[src/rtl/uart_fifo_core_pkg.sv]
// rtl/uart_fifo_core_pkg.sv - shared FSM state encoding and constants for uart_fifo_core
// The PARITY state exists only when UART_FIFO_CORE_PARITY_EN is defined.
package uart_fifo_core_pkg;

  localparam int MIN_DIV = 4;

  typedef enum logic [2:0] {
    ST_IDLE   = 3'd0,
    ST_START  = 3'd1,
    ST_DATA   = 3'd2,
`ifdef UART_FIFO_CORE_PARITY_EN
    ST_PARITY = 3'd3,
`endif
    ST_STOP   = 3'd4
  } uart_state_e;

endpackage

[src/rtl/uart_sfifo.sv]
// rtl/uart_sfifo.sv - synchronous FIFO with occupancy output and optional first-word-fall-through
module uart_sfifo #(
  parameter int DATA_W  = 8,
  parameter int FIFO_AW = 4,
  parameter bit FWFT    = 1'b1
) (
  input  logic               clk_i,
  input  logic               rst_i,
  input  logic               cke_i,
  input  logic [DATA_W-1:0]  wdata_i,
  input  logic               wvalid_i,
  output logic               wready_o,
  output logic [DATA_W-1:0]  rdata_o,
  output logic               rvalid_o,
  input  logic               rready_i,
  output logic [FIFO_AW:0]   level_o
);

  localparam int DEPTH = 2 ** FIFO_AW;

  logic [DATA_W-1:0]  mem_q [DEPTH];
  logic [FIFO_AW-1:0] wptr_q, wptr_d, rptr_q, rptr_d;
  logic [FIFO_AW:0]   level_q, level_d;
  logic               full, push, pop;

  // A pop in the same cycle frees the slot, so a full FIFO can still accept a write.
  always_comb begin
    full    = (level_q == (FIFO_AW+1)'(DEPTH));
    pop     = rready_i & (level_q != '0);
    push    = wvalid_i & (~full | pop);
    wptr_d  = push ? wptr_q + FIFO_AW'(1) : wptr_q;
    rptr_d  = pop  ? rptr_q + FIFO_AW'(1) : rptr_q;
    level_d = level_q + (FIFO_AW+1)'(push) - (FIFO_AW+1)'(pop);
  end

  always_ff @(posedge clk_i) begin
    if (rst_i) begin
      wptr_q  <= '0;
      rptr_q  <= '0;
      level_q <= '0;
    end else if (cke_i) begin
      wptr_q  <= wptr_d;
      rptr_q  <= rptr_d;
      level_q <= level_d;
    end
  end

  always_ff @(posedge clk_i) begin
    if (!rst_i && cke_i && push) mem_q[wptr_q] <= wdata_i;
  end

  generate
    if (FWFT) begin : g_fwft
      assign rdata_o = mem_q[rptr_q];
    end else begin : g_reg
      logic [DATA_W-1:0] rdata_q;
      always_ff @(posedge clk_i) begin
        if (rst_i) rdata_q <= '0;
        else if (cke_i && pop) rdata_q <= mem_q[rptr_q];
      end
      assign rdata_o = rdata_q;
    end
  endgenerate

  assign wready_o = ~full;
  assign rvalid_o = (level_q != '0);
  assign level_o  = level_q;

endmodule

[src/rtl/uart_fifo_core.sv]
// rtl/uart_fifo_core.sv - UART transmitter/receiver with TX and RX FIFOs and RTS/CTS flow control
// Define UART_FIFO_CORE_PARITY_EN to add parity generation and checking.
module uart_fifo_core
  import uart_fifo_core_pkg::*;
#(
  parameter int DATA_W  = 8,
  parameter int FIFO_AW = 4,
  parameter int DIV_W   = 16
) (
  input  logic               clk_i,
  input  logic               rst_i,
  input  logic               cke_i,
  input  logic               soft_rst_i,
  input  logic               tx_en_i,
  input  logic               rx_en_i,
  input  logic [DIV_W-1:0]   div_i,
  input  logic               stop2_i,
  input  logic               parity_odd_i,
  input  logic [DATA_W-1:0]  tx_wdata_i,
  input  logic               tx_wvalid_i,
  output logic               tx_wready_o,
  output logic [DATA_W-1:0]  rx_rdata_o,
  output logic               rx_rvalid_o,
  input  logic               rx_rready_i,
  output logic [FIFO_AW:0]   tx_level_o,
  output logic [FIFO_AW:0]   rx_level_o,
  output logic               rx_overrun_o,
  output logic               rx_frame_err_o,
  output logic               rx_parity_err_o,
  output logic               txd_o,
  input  logic               rxd_i,
  input  logic               cts_i,
  output logic               rts_o
);

  localparam int DEPTH = 2 ** FIFO_AW;

  logic              rst;
  logic [DIV_W-1:0]  div_eff;
  logic              rxd_s1_q, rxd_s2_q, rxd_s3_q, cts_s1_q, cts_s2_q;

  logic [DATA_W-1:0] tx_head;
  logic              tx_nempty, tx_pop;
  logic              rx_wready, rx_pop;

  uart_state_e       tx_state_q, tx_state_d;
  logic [DIV_W-1:0]  tx_cnt_q, tx_cnt_d, tx_div_q, tx_div_d;
  logic [2:0]        tx_bit_q, tx_bit_d;
  logic [DATA_W-1:0] tx_sh_q, tx_sh_d;
  logic              tx_stop2_q, tx_stop2_d, tx_stopn_q, tx_stopn_d;
  logic              txd_q, txd_d, tx_last;

  uart_state_e       rx_state_q, rx_state_d;
  logic [DIV_W-1:0]  rx_cnt_q, rx_cnt_d, rx_div_q, rx_div_d;
  logic [2:0]        rx_bit_q, rx_bit_d;
  logic [DATA_W-1:0] rx_sh_q, rx_sh_d;
  logic              rx_wr_q, rx_wr_d, rx_last, rx_half;
  logic              frame_err_q, frame_err_d, ovr_q, ovr_d;

`ifdef UART_FIFO_CORE_PARITY_EN
  logic              tx_par_q, tx_par_d, rx_odd_q, rx_odd_d, par_err_q, par_err_d;
`else
  logic              parity_unused;
  assign parity_unused = parity_odd_i;
`endif

  assign rst     = rst_i | soft_rst_i;
  assign div_eff = (div_i < DIV_W'(MIN_DIV)) ? DIV_W'(MIN_DIV) : div_i;
  assign rx_pop  = rx_rvalid_o & rx_rready_i;

  uart_sfifo #(.DATA_W(DATA_W), .FIFO_AW(FIFO_AW), .FWFT(1'b1)) u_tx_fifo (
    .clk_i(clk_i), .rst_i(rst), .cke_i(cke_i),
    .wdata_i(tx_wdata_i), .wvalid_i(tx_wvalid_i), .wready_o(tx_wready_o),
    .rdata_o(tx_head), .rvalid_o(tx_nempty), .rready_i(tx_pop),
    .level_o(tx_level_o)
  );

  uart_sfifo #(.DATA_W(DATA_W), .FIFO_AW(FIFO_AW), .FWFT(1'b1)) u_rx_fifo (
    .clk_i(clk_i), .rst_i(rst), .cke_i(cke_i),
    .wdata_i(rx_sh_q), .wvalid_i(rx_wr_q), .wready_o(rx_wready),
    .rdata_o(rx_rdata_o), .rvalid_o(rx_rvalid_o), .rready_i(rx_rready_i),
    .level_o(rx_level_o)
  );

  // Transmitter: txd is registered and updated on each bit boundary.
  always_comb begin
    tx_state_d = tx_state_q;
    tx_cnt_d   = tx_cnt_q;
    tx_div_d   = tx_div_q;
    tx_bit_d   = tx_bit_q;
    tx_sh_d    = tx_sh_q;
    tx_stop2_d = tx_stop2_q;
    tx_stopn_d = tx_stopn_q;
    txd_d      = txd_q;
    tx_pop     = 1'b0;
`ifdef UART_FIFO_CORE_PARITY_EN
    tx_par_d   = tx_par_q;
`endif
    tx_last    = (tx_cnt_q == tx_div_q - DIV_W'(1));
    if (tx_state_q != ST_IDLE) tx_cnt_d = tx_last ? '0 : tx_cnt_q + DIV_W'(1);
    case (tx_state_q)
      ST_IDLE: begin
        txd_d = 1'b1;
        if (tx_en_i && tx_nempty && cts_s2_q) begin
          tx_pop     = 1'b1;
          tx_sh_d    = tx_head;
          tx_div_d   = div_eff;
          tx_stop2_d = stop2_i;
          tx_cnt_d   = '0;
          txd_d      = 1'b0;
          tx_state_d = ST_START;
`ifdef UART_FIFO_CORE_PARITY_EN
          tx_par_d   = ^tx_head ^ parity_odd_i;
`endif
        end
      end
      ST_START: begin
        if (tx_last) begin
          txd_d      = tx_sh_q[0];
          tx_bit_d   = '0;
          tx_state_d = ST_DATA;
        end
      end
      ST_DATA: begin
        if (tx_last) begin
          if (tx_bit_q == 3'(DATA_W - 1)) begin
`ifdef UART_FIFO_CORE_PARITY_EN
            txd_d      = tx_par_q;
            tx_state_d = ST_PARITY;
`else
            txd_d      = 1'b1;
            tx_stopn_d = 1'b0;
            tx_state_d = ST_STOP;
`endif
          end else begin
            txd_d    = tx_sh_q[1];
            tx_sh_d  = tx_sh_q >> 1;
            tx_bit_d = tx_bit_q + 3'd1;
          end
        end
      end
`ifdef UART_FIFO_CORE_PARITY_EN
      ST_PARITY: begin
        if (tx_last) begin
          txd_d      = 1'b1;
          tx_stopn_d = 1'b0;
          tx_state_d = ST_STOP;
        end
      end
`endif
      ST_STOP: begin
        if (tx_last) begin
          if (tx_stop2_q && !tx_stopn_q) tx_stopn_d = 1'b1;
          else tx_state_d = ST_IDLE;
        end
      end
      default: tx_state_d = ST_IDLE;
    endcase
  end

  // Receiver: start bit checked at half bit-time, later bits one bit-time apart.
  always_comb begin
    rx_state_d  = rx_state_q;
    rx_cnt_d    = rx_cnt_q;
    rx_div_d    = rx_div_q;
    rx_bit_d    = rx_bit_q;
    rx_sh_d     = rx_sh_q;
    rx_wr_d     = 1'b0;
    frame_err_d = frame_err_q;
    ovr_d       = ovr_q | (rx_wr_q & ~rx_wready & ~rx_pop);
`ifdef UART_FIFO_CORE_PARITY_EN
    rx_odd_d    = rx_odd_q;
    par_err_d   = par_err_q;
`endif
    rx_last     = (rx_cnt_q == rx_div_q - DIV_W'(1));
    rx_half     = (rx_cnt_q == (rx_div_q >> 1) - DIV_W'(1));
    if (rx_state_q != ST_IDLE) rx_cnt_d = rx_last ? '0 : rx_cnt_q + DIV_W'(1);
    case (rx_state_q)
      ST_IDLE: begin
        if (rx_en_i && rxd_s3_q && !rxd_s2_q) begin
          rx_cnt_d   = '0;
          rx_div_d   = div_eff;
          rx_state_d = ST_START;
`ifdef UART_FIFO_CORE_PARITY_EN
          rx_odd_d   = parity_odd_i;
`endif
        end
      end
      ST_START: begin
        if (rx_half) begin
          rx_cnt_d   = '0;
          rx_bit_d   = '0;
          rx_state_d = rxd_s2_q ? ST_IDLE : ST_DATA;
        end
      end
      ST_DATA: begin
        if (rx_last) begin
          rx_sh_d = {rxd_s2_q, rx_sh_q[DATA_W-1:1]};
          if (rx_bit_q == 3'(DATA_W - 1)) begin
`ifdef UART_FIFO_CORE_PARITY_EN
            rx_state_d = ST_PARITY;
`else
            rx_state_d = ST_STOP;
`endif
          end else begin
            rx_bit_d = rx_bit_q + 3'd1;
          end
        end
      end
`ifdef UART_FIFO_CORE_PARITY_EN
      ST_PARITY: begin
        if (rx_last) begin
          if (rxd_s2_q != (^rx_sh_q ^ rx_odd_q)) par_err_d = 1'b1;
          rx_state_d = ST_STOP;
        end
      end
`endif
      ST_STOP: begin
        if (rx_last) begin
          if (rxd_s2_q) rx_wr_d = 1'b1;
          else frame_err_d = 1'b1;
          rx_state_d = ST_IDLE;
        end
      end
      default: rx_state_d = ST_IDLE;
    endcase
  end

  always_ff @(posedge clk_i) begin
    if (rst) begin
      rxd_s1_q    <= 1'b1;
      rxd_s2_q    <= 1'b1;
      rxd_s3_q    <= 1'b1;
      cts_s1_q    <= 1'b1;
      cts_s2_q    <= 1'b1;
      tx_state_q  <= ST_IDLE;
      tx_cnt_q    <= '0;
      tx_div_q    <= DIV_W'(MIN_DIV);
      tx_bit_q    <= '0;
      tx_sh_q     <= '0;
      tx_stop2_q  <= 1'b0;
      tx_stopn_q  <= 1'b0;
      txd_q       <= 1'b1;
      rx_state_q  <= ST_IDLE;
      rx_cnt_q    <= '0;
      rx_div_q    <= DIV_W'(MIN_DIV);
      rx_bit_q    <= '0;
      rx_sh_q     <= '0;
      rx_wr_q     <= 1'b0;
      frame_err_q <= 1'b0;
      ovr_q       <= 1'b0;
`ifdef UART_FIFO_CORE_PARITY_EN
      tx_par_q    <= 1'b0;
      rx_odd_q    <= 1'b0;
      par_err_q   <= 1'b0;
`endif
    end else if (cke_i) begin
      rxd_s1_q    <= rxd_i;
      rxd_s2_q    <= rxd_s1_q;
      rxd_s3_q    <= rxd_s2_q;
      cts_s1_q    <= cts_i;
      cts_s2_q    <= cts_s1_q;
      tx_state_q  <= tx_state_d;
      tx_cnt_q    <= tx_cnt_d;
      tx_div_q    <= tx_div_d;
      tx_bit_q    <= tx_bit_d;
      tx_sh_q     <= tx_sh_d;
      tx_stop2_q  <= tx_stop2_d;
      tx_stopn_q  <= tx_stopn_d;
      txd_q       <= txd_d;
      rx_state_q  <= rx_state_d;
      rx_cnt_q    <= rx_cnt_d;
      rx_div_q    <= rx_div_d;
      rx_bit_q    <= rx_bit_d;
      rx_sh_q     <= rx_sh_d;
      rx_wr_q     <= rx_wr_d;
      frame_err_q <= frame_err_d;
      ovr_q       <= ovr_d;
`ifdef UART_FIFO_CORE_PARITY_EN
      tx_par_q    <= tx_par_d;
      rx_odd_q    <= rx_odd_d;
      par_err_q   <= par_err_d;
`endif
    end
  end

  assign txd_o          = txd_q;
  assign rx_overrun_o   = ovr_q;
  assign rx_frame_err_o = frame_err_q;
`ifdef UART_FIFO_CORE_PARITY_EN
  assign rx_parity_err_o = par_err_q;
`else
  assign rx_parity_err_o = 1'b0;
`endif
  assign rts_o = rx_en_i & ~rst & (rx_level_o <= (FIFO_AW+1)'(DEPTH - 2));

endmodule
[config.mk]
export PLATFORM = asap7
export DESIGN_NAME = uart_fifo_core
export DESIGN_NICKNAME = d
export VERILOG_FILES = /design/src/rtl/uart_fifo_core_pkg.sv /design/src/rtl/uart_sfifo.sv /design/src/rtl/uart_fifo_core.sv
export SDC_FILE = /design/constraint.sdc
export NUM_CORES = 1
export LEC_CHECK = 0
export BUFFER_PORTS_ARGS = -buffer_cell BUFx3_ASAP7_75t_R
export CORE_MARGIN = 1.2
export CORE_UTILIZATION = 50
export CORNER = TC
export DETAILED_ROUTE_END_ITERATION = 12
export GPL_ROUTABILITY_DRIVEN = 0
export PLACE_DENSITY = 0.71
export SYNTH_ARGS = -nofsm -noshare
export SYNTH_HDL_FRONTEND = slang
export SYNTH_SLANG_ARGS = --single-unit
[constraint.sdc]
# times in ps, capacitances in fF
create_clock -name clk_i -period 900 [get_ports clk_i]
set_clock_uncertainty 15 [all_clocks]
set_input_delay 90 -clock clk_i [delete_from_list [all_inputs] [get_ports clk_i]]
set_output_delay 90 -clock clk_i [all_outputs]
set_load 2 [all_outputs]
# After elaboration in Yosys (flattened, before gate mapping)
# Memory sizes are Yosys's and may differ from the RTL's. A register that Yosys moved wholly into a read port is not among the register bits.
# Index checks and enable logic that the tools add are counted.
op_classes:
  n_addsub: 15
  order_cmp: 2
  eq_ne: 27
  n_mux: 59
  bitwise_logic: 17
  reduce_logical: 37
ops:
  columns: ["cell", "count"]
  rows:
  - ["$mux W16", 9]
  - ["$mux W3", 17]
  - ["$eq A16 B16 Y1", 3]
  - ["$add A16 B1 Y16 const B", 2]
  - ["$pmux W16 S2", 1]
  - ["$sub A16 B1 Y16 const B", 2]
  - ["$ne A2 B2 Y1 const B", 14]
  - ["$mux W8", 3]
  - ["$pmux W3 S4", 2]
  - ["$mux W1", 17]
  - ["$add A4 B1 Y4 const B", 4]
  - ["$lt A16 B3 Y1 const B", 1]
  - ["$mux W4", 4]
  - ["$pmux W8 S2", 1]
  - ["$sub A15 B1 Y16 const B", 1]
  - ["$reduce_and A5 Y1", 3]
  - ["$eq A3 B3 Y1 const B", 4]
  - ["$pmux W3 S2", 2]
  - ["$reduce_and A6 Y1", 2]
  - ["$add A5 B1 Y5", 2]
  - ["$eq A5 B5 Y1 const B", 2]
  - ["$reduce_bool A5 Y1", 2]
  - ["$sub A5 B1 Y5", 2]
  - ["$reduce_and A3 Y1", 3]
  - ["other kinds (18)", 54]
totals:
  regBits: 129
  mem_bits_rw: 256
  output_inout_bits: 25
  word_cells: 186
  memories: 2
memory_table:
  columns: ["name", "words", "word_bits", "rd", "rd_clocked_by_memory_dff", "wr", "line", "text"]
  rows:
  - ["u_rx_fifo.mem_q", 16, 8, 1, 1, 1, "uart_sfifo.sv:21", "logic [DATA_W-1:0] mem_q [DEPTH];"]
  - ["u_tx_fifo.mem_q", 16, 8, 1, 1, 1, "uart_sfifo.sv:21", null]

# Logic depth before layout (Yosys ltp)
# Gate-level depths: netlist (run 1).
depth:
  word_depth: 11
  depth_mapped: 13
  depth_no_buf: 12

# Cells and area by module
# From an unflattened synthesis (run 1), not the netlist that was laid out.
unflattened:
  cells_unflattened: 2380
  area_unflattened_um2: 301.019
by_module_without_submodules:
  columns: ["module", "instances", "cells_each", "area_each_um2"]
  rows:
  - ["uart_sfifo (u_rx_fifo)", 1, 818, 103.416]
  - ["uart_sfifo (u_tx_fifo)", 1, 815, 102.789]
  - ["uart_fifo_core", 1, 747, 94.814]

# Least setup slack after synthesis (run 1)
# OpenSTA, ideal clock, no wires.
synth_path:
  kind: "register to register"
  start: "register rx_div_q[4]"
  end: "register rx_sh_q[0]"
  setup_time_ps: 20.2
  arrival_time_ps: 409.4
  required_ps: 864.8
  slack_ps: 455.4
  path_stages_with_launch: 11
  path_buffers: 2
  period_less_slack_ps: 444.6
  cell_sequence: "DFFHQNx1 > AND5x1 > BUFx3 > AND5x1 > XNOR2x2 > AO21x1 > OR5x1 > OR3x1 > BUFx3 > NAND2x1 > OA211x2"
synth_between:
  elab_chain_cells: 3
synth_rtl:
  columns: ["element", "line", "text"]
  rows:
  - ["from (decl)", "uart_fifo_core.sv:54", "logic [DIV_W-1:0] rx_cnt_q, rx_cnt_d, rx_div_q, rx_div_d;"]
  - ["from (signal assigned)", "uart_fifo_core.sv:246", "rx_div_q <= DIV_W'(MIN_DIV);"]
  - ["from (signal assigned)", "uart_fifo_core.sv:273", "rx_div_q <= rx_div_d;"]
  - ["$sub A16 B1 Y16", "uart_fifo_core.sv:175", "rx_last = (rx_cnt_q == rx_div_q - DIV_W'(1));"]
  - ["$eq A16 B16 Y1", "uart_fifo_core.sv:175", null]
  - ["$reduce_and A3 Y1 (no line)", null, null]
  - ["to (signal assigned)", "uart_fifo_core.sv:275", "rx_sh_q <= rx_sh_d;"]
  - ["to (decl)", "uart_fifo_core.sv:56", "logic [DATA_W-1:0] rx_sh_q, rx_sh_d;"]
# Every way passes these cells.
# A chain may end at the register's enable or synchronous reset.

==> results of run 1 <==
## worst register-to-register path, stage by stage (launching register included)
cell and delay (ps):
DFFHQNx1 81, INVx1 26, OR5x1 59, OA211x2 49
AND4x1 103, NAND3x1 137, OA21x2 52
## power groups by stage
| stage | clock [uW] | combinational [uW] | sequential [uW] |
|---|---|---|---|
| finish | 382 | 60.5 | 532 |
| global route | 399 | 63.1 | 531 |
| floorplan | 0 | 51.1 | 549 |
| CTS | 386 | 60.4 | 533 |
| global placement | 0 | 59.4 | 550 |
| detailed placement | 0 | 60.1 | 550 |
## layout make-up
cell class                 count  area [sq um]  share of cell area (%)
clock buffer                  33          8.27                    2.69
clock inverter                 7         0.933                   0.303
inverter                     224          9.80                    3.18
sequential                   393           115                    37.3
tie                            1        0.0437                  0.0142
multi-input combinational   1609           163                    53.0
tap                          180          5.25                    1.71
timing repair buffer          65          5.80                    1.89
## layout by cell type, fill, tap and decap left out, drive strengths merged, types with 2 or more instances in the layout
cell and count:
AND2 62, AO221 2, AOI211 6, AO211 2
INV 230, NAND3 8, OR3 140, DFFHQN 393
OR5 13, OA21 230, AO32 6, FA 2
AO21 189, OR2 39, OAI21 30, BUF 98
NOR3 7, XNOR2 53, OA31 2, NOR2 107
OR4 14, AND5 24, OA211 174, AND4 52
XOR2 41, AND3 83, NAND2 299, OA22 2
AOI21 18
## through the flow
stage	utilization (%)	cells
final	51.8	2512
after global routing	51.8	2512
after CTS	51.8	2512
after detailed placement	50.2	2472
after global placement	50.2	2472
after floorplan	-	2412
## metal layers
layer	vias up	global-route usage, %	share of wire [%]
M2	11300	23.4	42
M3	958	19.0	49
M4	97	1.20	7.1
M6	0	0	0
M5	0	1.39	2.0
M1	7991	-	-
M7	-	0	0
## cells by family (layout without fill, tap and decap cells)
| group | Yosys count | in the layout |
|---|---|---|
| AOI/OAI and AO/OA | 665 | 665 |
| xor gates and xnor gates | 94 | 94 |
| adders and majority gates | 2 | 2 |
| buffers and inverters | 409 | 329 |
| DFF | 393 | 393 |
| other | 1 | 1 |
| and+or+nand+nor | 848 | 848 |
## worst min-delay path by stage
stage	startpoint	to	slack [ps]	cells past startpoint
final	rst_i	rx_state_q[0]	9	3
after global routing	soft_rst_i	rx_state_q[0]	3	3
after CTS	rst_i	rx_state_q[0]	4	3
after detailed placement	u_rx_fifo.rptr_q[1]	register	49	2
after global placement	u_rx_fifo.rptr_q[1]	register	47	2
after floorplan	u_rx_fifo.mem_q[10][0]	u_rx_fifo.mem_q[10][0]	49	2
## state kept, by name, indices dropped and copies added (netlist names), 3 cells and up, named ones only
register and cells:
rx_bit_q 3, rx_cnt_q 16, rx_div_q 16, rx_sh_q 8, rx_state_q 3, tx_bit_q 3, tx_cnt_q 16, tx_div_q 16
tx_sh_q 8, tx_state_q 3, u_rx_fifo.level_o 5, u_rx_fifo.mem_q 128, u_rx_fifo.rptr_q 4, u_rx_fifo.wptr_q 4, u_tx_fifo.level_o 5, u_tx_fifo.mem_q 128
u_tx_fifo.rptr_q 4, u_tx_fifo.wptr_q 4
==> flow_summary.json, run 1 <==
{
  "final_area_sq_um": 308,
  "cpPeakStageDelay_ps": 117,
  "finalHoldViolCount": 0,
  "seq_power_share_pct": 54.6,
  "critPathTopFamily": "compound AO/OA/AOI/OAI gates",
  "dieHeight_microns": 26.9,
  "ys_async_sr_fraction_pct": 0,
  "max_slew_margin_pct": 12.4,
  "synthAdderAreaFrac_pct": 0.136,
  "cts_setup_buffers": 0,
  "syn_area_sq_um": 301,
  "status": "finished, final reports clean",
  "power_frac_comb_pct": 6.2,
  "postPlaceCellArea_sq_um": 298,
  "synth_seq_cells": 393,
  "rsz0062_at_grt": "false",
  "hp-class": "in2reg",
  "rows": 90,
  "clock_power_share_pct": 39.2,
  "drive_gt1_share_pct": 30.7,
  "ys_types": 42,
  "synth-warning-count": 1,
  "fmax_ghz": 1.63,
  "peakVddDrop_v": 0.00152,
  "leakagePower_uw": 0.326,
  "syn_nets": 2450,
  "postCtsResizedCells": 0,
  "synth_top_area_share_pct": 38.0,
  "hold_buffers": 0,
  "synth_area_leader_cell": "DFFHQNx1",
  "cp_max_fo": 57,
  "wire_per_inst_microns": 2.33,
  "core_sq_um": 594,
  "cp_slowest_cell": "DFFHQNx2",
  "pre_cts_slack_ps": 291,
  "cts_num_sinks": 393,
  "crit_path_end": "rx_rdata_o[0]",
  "min_period_ps": 615,
  "port_buffers": 58,
  "wl_m2_mm": 2.46,
  "cts_buffer_depth": 3,
  "drv_slew": 0,
  "grt_pass1_wl_mm": 9.13,
  "wl_mm": 5.86,
  "clock_latency_ps": 97,
  "cp.required_ps": 795,
  "postLayoutSetupSlackWorst_ps": 285,
  "hold_slack_ps": 8.74,
  "diodes": 0,
  "grt_pass1_vias": 18200,
  "setup_tns_ps": 0,
  "synth_xor_area_share_pct": 5.01,
  "drtIter0Drc": 464,
  "rr_startpoint": "u_tx_fifo.level_o[1]",
  "synthCells": 2412,
  "htreeDepth": 1,
  "synth_compound_area_share_pct": 23.2,
  "wl_m3_mm": 2.86,
  "place_hpwl_mm": 3.90,
  "maxCapViolCount": 0,
  "end_kind": "output port",
  "route.m4.wl_microns": 414,
  "synth_ff_type": "DFFHQNx1",
  "n_fill_cell": 2922,
  "internal-power_uw": 753,
  "ys_seq_area_share_pct": 38.0,
  "critPathBufInv": 2,
  "arrival_ps": 510,
  "cts_tree": "built",
  "synth_comb_area_leader": "simple AND/OR/NAND/NOR gates",
  "period_share_pct": 68.3,
  "fp.dieW_microns": 26.9,
  "syn_area_per_cell_sq_um": 0.125,
  "worstMarginPinSlew_ps": 280,
  "reg2reg_to": "u_tx_fifo.mem_q[1][4]",
  "power.total_uw": 974,
  "yosys-top-cells-count": "DFFHQNx1 (393), NAND2x1 (299), OA21x2 (230)",
  "grt_use_total_pct": 9.29,
  "drc": 0,
  "crit_chain": "BUFx3 > OA211x2 > OR3x1 > OA21x2 > AO21x1 > BUFx3",
  "setup_viol": 0,
  "cp.depth": 6,
  "p_sw_uw": 221,
  "switching_share_pct": 22.7,
  "vias": 20300,
  "startpoint_type": "register",
  "synth_most_common_cell": "DFFHQNx1",
  "start_util_pct": 50.7,
  "vias_per_cell": 8.10,
  "criticalPathCategory": "reg2out",
  "cts_root_buf": "BUFx8",
  "grt_remaining_overflow": 0,
  "r2r_slack_ps": 363,
  "syn_to_final_growth_pct": 2.13,
  "r2r_cells": 6,
  "netlist_top_cells_area": "DFFHQNx1 (38%), NAND2x1 (8.7%), OA21x2 (7.8%), OA211x2 (6.7%), AO21x1 (5.5%)",
  "cts_made_buffers": 22,
  "die_area_sq_um": 726,
  "grt_max_degree": 86,
  "finalNetCount": 2354,
  "path_common_cell": "BUFx3",
  "path_clk_slew_ps": 18,
  "synthSimpleGateAreaFrac_pct": 25.8,
  "ant_nets": 0,
  "first_pass_iters": 4,
  "ios": 61,
  "powerDensity_nw_per_um2": 3170
}
Power figures use the tool's default switching activity.
==> inputs of run 2 (changes only) <==
Clock period 900 ps to 600 ps, I/O delays scaled along.
==> flow_summary.json, run 2 (synthesis results as in run 1) <==
{
  "status": "finished, final reports clean",
  "leakagePower_uw": 0.332,
  "finalNetCount": 2407,
  "htreeDepth": 1,
  "wl_mm": 5.90,
  "pre_cts_slack_ps": 85.7,
  "syn_to_final_growth_pct": 3.71,
  "cts_made_buffers": 22,
  "drive_gt1_share_pct": 32.3,
  "ios": 61,
  "route.m4.wl_microns": 414,
  "hold_buffers": 44,
  "rsz0062_at_grt": "false",
  "dieHeight_microns": 26.9,
  "cts_num_sinks": 393,
  "multiInputGateArea_sq_um": 163,
  "port_buffers": 58,
  "layout_common_cells": "DFFHQNx1 (390), NAND2x1 (299), OA21x2 (230)",
  "final_area_sq_um": 312,
  "fp.dieW_microns": 26.9,
  "powerDensity_nw_per_um2": 4760,
  "cts_buffer_depth": 3,
  "grt_pass1_vias": 18400,
  "grt_remaining_overflow": 0,
  "start_util_pct": 50.7,
  "wl_m2_mm": 2.46,
  "clock_power_share_pct": 39.9,
  "cts_tree": "built",
  "vias_per_cell": 8.02,
  "die_area_sq_um": 726,
  "cts_setup_buffers": 0,
  "cp.required_ps": 665,
  "peakVddDrop_v": 0.00221,
  "worstMarginPinSlew_ps": 217,
  "fmax_ghz": 1.93,
  "core_sq_um": 594,
  "clock_latency_ps": 95,
  "drtIter0Drc": 592,
  "switching_share_pct": 22.5,
  "wire_per_inst_microns": 2.30,
  "maxCapViolCount": 0,
  "rows": 90,
  "power_frac_comb_pct": 6.5,
  "p_sw_uw": 334,
  "end_kind": "register",
  "min_period_ps": 517,
  "hp-class": "in2reg",
  "postCtsResizedCells": 0,
  "grt_pass1_wl_mm": 9.31,
  "grt_use_total_pct": 9.45,
  "first_pass_iters": 5,
  "startpoint_type": "register",
  "ant_nets": 0,
  "reg.largest.list": "u_rx_fifo.mem_q: 128 flops, u_tx_fifo.mem_q: 128 flops",
  "cp_max_fo": 14,
  "max_slew_margin_pct": 32.1,
  "place_hpwl_mm": 3.88,
  "final_common_cell": "DFFHQNx1",
  "internal-power_uw": 1150,
  "hold_slack_ps": 4.38,
  "n_fill_cell": 2941,
  "seq_power_share_pct": 53.6,
  "arrival_ps": 582,
  "drc": 0,
  "setup_tns_ps": 0,
  "period_share_pct": 86.2,
  "criticalPathCategory": "reg2reg",
  "vias": 20600,
  "postPlaceCellArea_sq_um": 299,
  "diodes": 0,
  "wl_m3_mm": 2.91,
  "grt_max_degree": 122,
  "cts_root_buf": "BUFx8",
  "power.total_uw": 1490,
  "postLayoutSetupSlackWorst_ps": 82.6,
  "ff_latch_area_sq_um": 115,
  "path_clk_slew_ps": 19,
  "drv_slew": 0,
  "finalHoldViolCount": 0,
  "setup_viol": 0
}
-- run 2: cell types whose count changed in the layout (fill, tap and decap cells not counted), sizes merged --
cell  delta
INV      +2
BUF     +51
-- run 2: metal layers --
| metal | track usage (%) | part of all wire (%) | vias up |
|---|---|---|---|
| M7 | 0 | 0 | - |
| M6 | 0 | 0 | 0 |
| M5 | 1.36 | 2.0 | 0 |
| M4 | 1.33 | 7.0 | 90 |
| M3 | 19.5 | 49 | 960 |
| M2 | 23.6 | 42 | 11400 |
| M1 | - | - | 8097 |
-- run 2: critical path, stage by stage, from the launching register on --
cell	delay [ps]
DFFHQNx1	89
AND5x1	94
AND4x1	62
XNOR2x2	41
AO221x1	29
AND5x1	33
OA21x2	34
OAI21x1	48
AND4x2	50
-- run 2: final timing paths --
kind	end	from	depth (start not counted)	slack, ps
setup reg to reg	rx_cnt_q[9]	rx_div_q[1]	8	83
setup / recovery	rx_cnt_q[9]	rx_div_q[1]	8	83
hold / removal	u_tx_fifo.mem_q[6][0]	tx_wdata_i[0]	3	4
hold reg to reg	register	u_tx_fifo.rptr_q[2]	2	50
-- run 2: power by group through the flow --
stage / combinational [uW] / sequential (uW) / clock [uW]
floorplan: 76.5 / 823 / 0
global placement: 90.0 / 824 / 0
detailed placement: 90.7 / 825 / 0
CTS: 95.8 / 798 / 598
global route: 101 / 796 / 620
finish: 96.1 / 797 / 593
-- run 2: through the flow --
step                cells  util [%]
global placement     2481      50.4
finish               2565      52.6
CTS                  2565      52.6
global route         2565      52.6
detailed placement   2481      50.4
floorplan            2412         -
-- run 2: cell type report --
type	instances	area share, %
sequential	393	36.7
multi-input combinational	1609	52.1
tie	1	0.0140
clock inverter	9	0.331
tap	180	1.68
clock buffer	31	2.78
inverter	224	3.14
timing repair buffer	118	3.21
==> inputs of run 3 (changes only) <==
Settings changed: ABC_AREA from default to 1, CTS_BUF_LIST from default to BUFx8_ASAP7_75t_R.
==> flow_summary.json, run 3 <==
{
  "pre_cts_slack_ps": 73.3,
  "period_share_pct": 89.2,
  "vias_per_cell": 7.52,
  "cts_num_sinks": 393,
  "start_util_pct": 50.9,
  "rows": 92,
  "hold_buffers": 26,
  "ys_async_sr_fraction_pct": 0,
  "clock_latency_ps": 89,
  "syn_nets": 2692,
  "htreeDepth": 2,
  "place_hpwl_mm": 4.17,
  "diodes": 0,
  "crit_chain": "INVx2 > OR3x1 > NOR2x1 > NAND2x1 > AND3x2 > AND2x4 > OA21x2 > NAND2x2 > OR3x2 > INVx2 > AO21x1 > NAND2x1",
  "grt_max_degree": 65,
  "criticalPathCategory": "reg2reg",
  "syn_area_sq_um": 317,
  "layout_common_cells": "AO21x1 (483), DFFHQNx1 (391), INVx1 (301)",
  "maxCapViolCount": 0,
  "cts_made_buffers": 47,
  "port_buffers": 58,
  "finalHoldViolCount": 0,
  "cpPeakStageDelay_ps": 90,
  "drc": 0,
  "status": "finished, final reports clean",
  "fin_util_pct": 52.9,
  "cts_tree": "built",
  "first_pass_iters": 4,
  "worstMarginPinSlew_ps": 237,
  "grt_remaining_overflow": 0,
  "synth_seq_cells": 393,
  "peakVddDrop_v": 0.00163,
  "ff_latch_area_sq_um": 115,
  "multiInputGateArea_sq_um": 174,
  "grt_pass1_wl_mm": 10.1,
  "dieHeight_microns": 27.6,
  "n_fill_cell": 3136,
  "hold_slack_ps": 6.50,
  "syn_to_final_growth_pct": 3.96,
  "path_clk_slew_ps": 15,
  "synth-warning-count": 1,
  "synthCells": 2654,
  "postLayoutSetupSlackWorst_ps": 64.8,
  "drive_gt1_share_pct": 19.9,
  "cts_setup_buffers": 0,
  "ys_types": 43,
  "cts_root_buf": "BUFx8",
  "cp_max_fo": 33,
  "final_common_cell": "AO21x1",
  "setup_viol": 0,
  "core_sq_um": 624,
  "finalNetCount": 2644,
  "reg.largest.list": "u_rx_fifo.mem_q: 128 flops, u_tx_fifo.mem_q: 128 flops",
  "cp.required_ps": 658,
  "synth_ff_type": "DFFHQNx1",
  "vias": 21600,
  "die_area_sq_um": 761,
  "ios": 61,
  "grt_use_total_pct": 9.92,
  "netlist_top_cells_area": "DFFHQNx1 (36%), AO21x1 (13%), NAND2x1 (6.6%), NOR2x1 (5.9%), OA21x2 (5.4%)",
  "fp.dieW_microns": 27.6,
  "grt_pass1_vias": 20100,
  "rsz0062_at_grt": "false",
  "setup_tns_ps": 0,
  "synth_top_area_share_pct": 36.1,
  "ant_nets": 0,
  "final_area_sq_um": 330,
  "wl_mm": 6.38,
  "max_slew_margin_pct": 25.8,
  "end_kind": "register",
  "cts_buffer_depth": 3,
  "syn_area_per_cell_sq_um": 0.120,
  "leakagePower_uw": 0.320,
  "cp_slowest_cell": "INVx2",
  "startpoint_type": "register",
  "postPlaceCellArea_sq_um": 316,
  "arrival_ps": 593,
  "synth_area_leader_cell": "DFFHQNx1",
  "powerDensity_nw_per_um2": 4890,
  "hp-class": "in2reg",
  "postCtsResizedCells": 0,
  "yosys-top-cells-count": "AO21x1 (483), DFFHQNx1 (393), INVx1 (292)",
  "ys_seq_area_share_pct": 36.1,
  "fmax_ghz": 1.87,
  "critPathTopFamily": "simple AND/OR/NAND/NOR gates",
  "synth_most_common_cell": "AO21x1",
  "wire_per_inst_microns": 2.22,
  "drv_slew": 0,
  "min_period_ps": 535,
  "critPathBufInv": 2,
  "drtIter0Drc": 489
}
## run 3: changes by cell type after synthesis, sizes merged, moves of 47 or more
cell / before / now
OA211: 174 / 22
AOI21: 18 / 90
INV: 224 / 300
OA21: 230 / 168
AND4: 52 / 5
NAND2: 299 / 248
NOR2: 107 / 232
AO21: 189 / 483
OR3: 140 / 188
## run 3: kinds of logic (layout without fill, tap and decap cells)
group	Yosys count	in the layout	share of synthesized area [%]
adders and majority gates	2	2	0.129
and+or+nand+nor	834	834	24.8
xor gates and xnor gates	76	76	3.86
buffers and inverters	501	490	9.03
AOI/OAI and AO/OA	847	847	26.1
other	1	1	0.0138
DFF	393	393	36.1
## run 3: metal layers
metal	global-route usage (%)	vias up	wire [microns]
M7	0	-	0
M6	0	0	0
M5	1.70	0	143
M4	2.68	136	631
M3	20.5	1067	3130
M2	23.3	11800	2470
M1	-	8622	-
## run 3: layout make-up
class / instances / area share [%]
clock buffers: 62 / 3.29
clock inverters: 24 / 0.411
inverters: 300 / 4.04
multi-input cells: 1759 / 52.7
flip-flops and latches: 393 / 34.7
well taps: 231 / 2.04
tie cells: 1 / 0.0133
repair buffers: 104 / 2.71
## run 3: final timing paths
kind                    startpoint                     to  slack, ps  cells after the start
min                       div_i[1]            tx_div_q[1]          7                      4
min reg2reg  u_tx_fifo.mem_q[3][6]  u_tx_fifo.mem_q[3][6]         47                      2
max reg2reg   u_tx_fifo.level_o[1]  u_tx_fifo.mem_q[6][5]         65                     12
max           u_tx_fifo.level_o[1]  u_tx_fifo.mem_q[6][5]         65                     12
## run 3: where the power goes
group / leakage (uW) / total, uW / internal, uW / switching (uW)
Sequential: 0.0860 / 815 / 804 / 11.0
Combinational: 0.218 / 152 / 71.3 / 80.1
Clock: 0.0160 / 645 / 358 / 287
Total: 0.320 / 1610 / 1230 / 379
## run 3: worst reg2reg max path: cells and delay by family (launching register included)
kind,cells,stage delay (ps)
AND/OR/NAND/NOR,8,232
flip-flops,1,74
AO/OA/AOI/OAI,2,84
buffers and inverters,2,115
## run 3: through the flow
step | power (uW) | std cells
after floorplan | 967 | 2654
after global placement | 987 | 2762
after detailed placement | 988 | 2762
after CTS | 1620 | 2874
after global routing | 1650 | 2874
final | 1610 | 2874
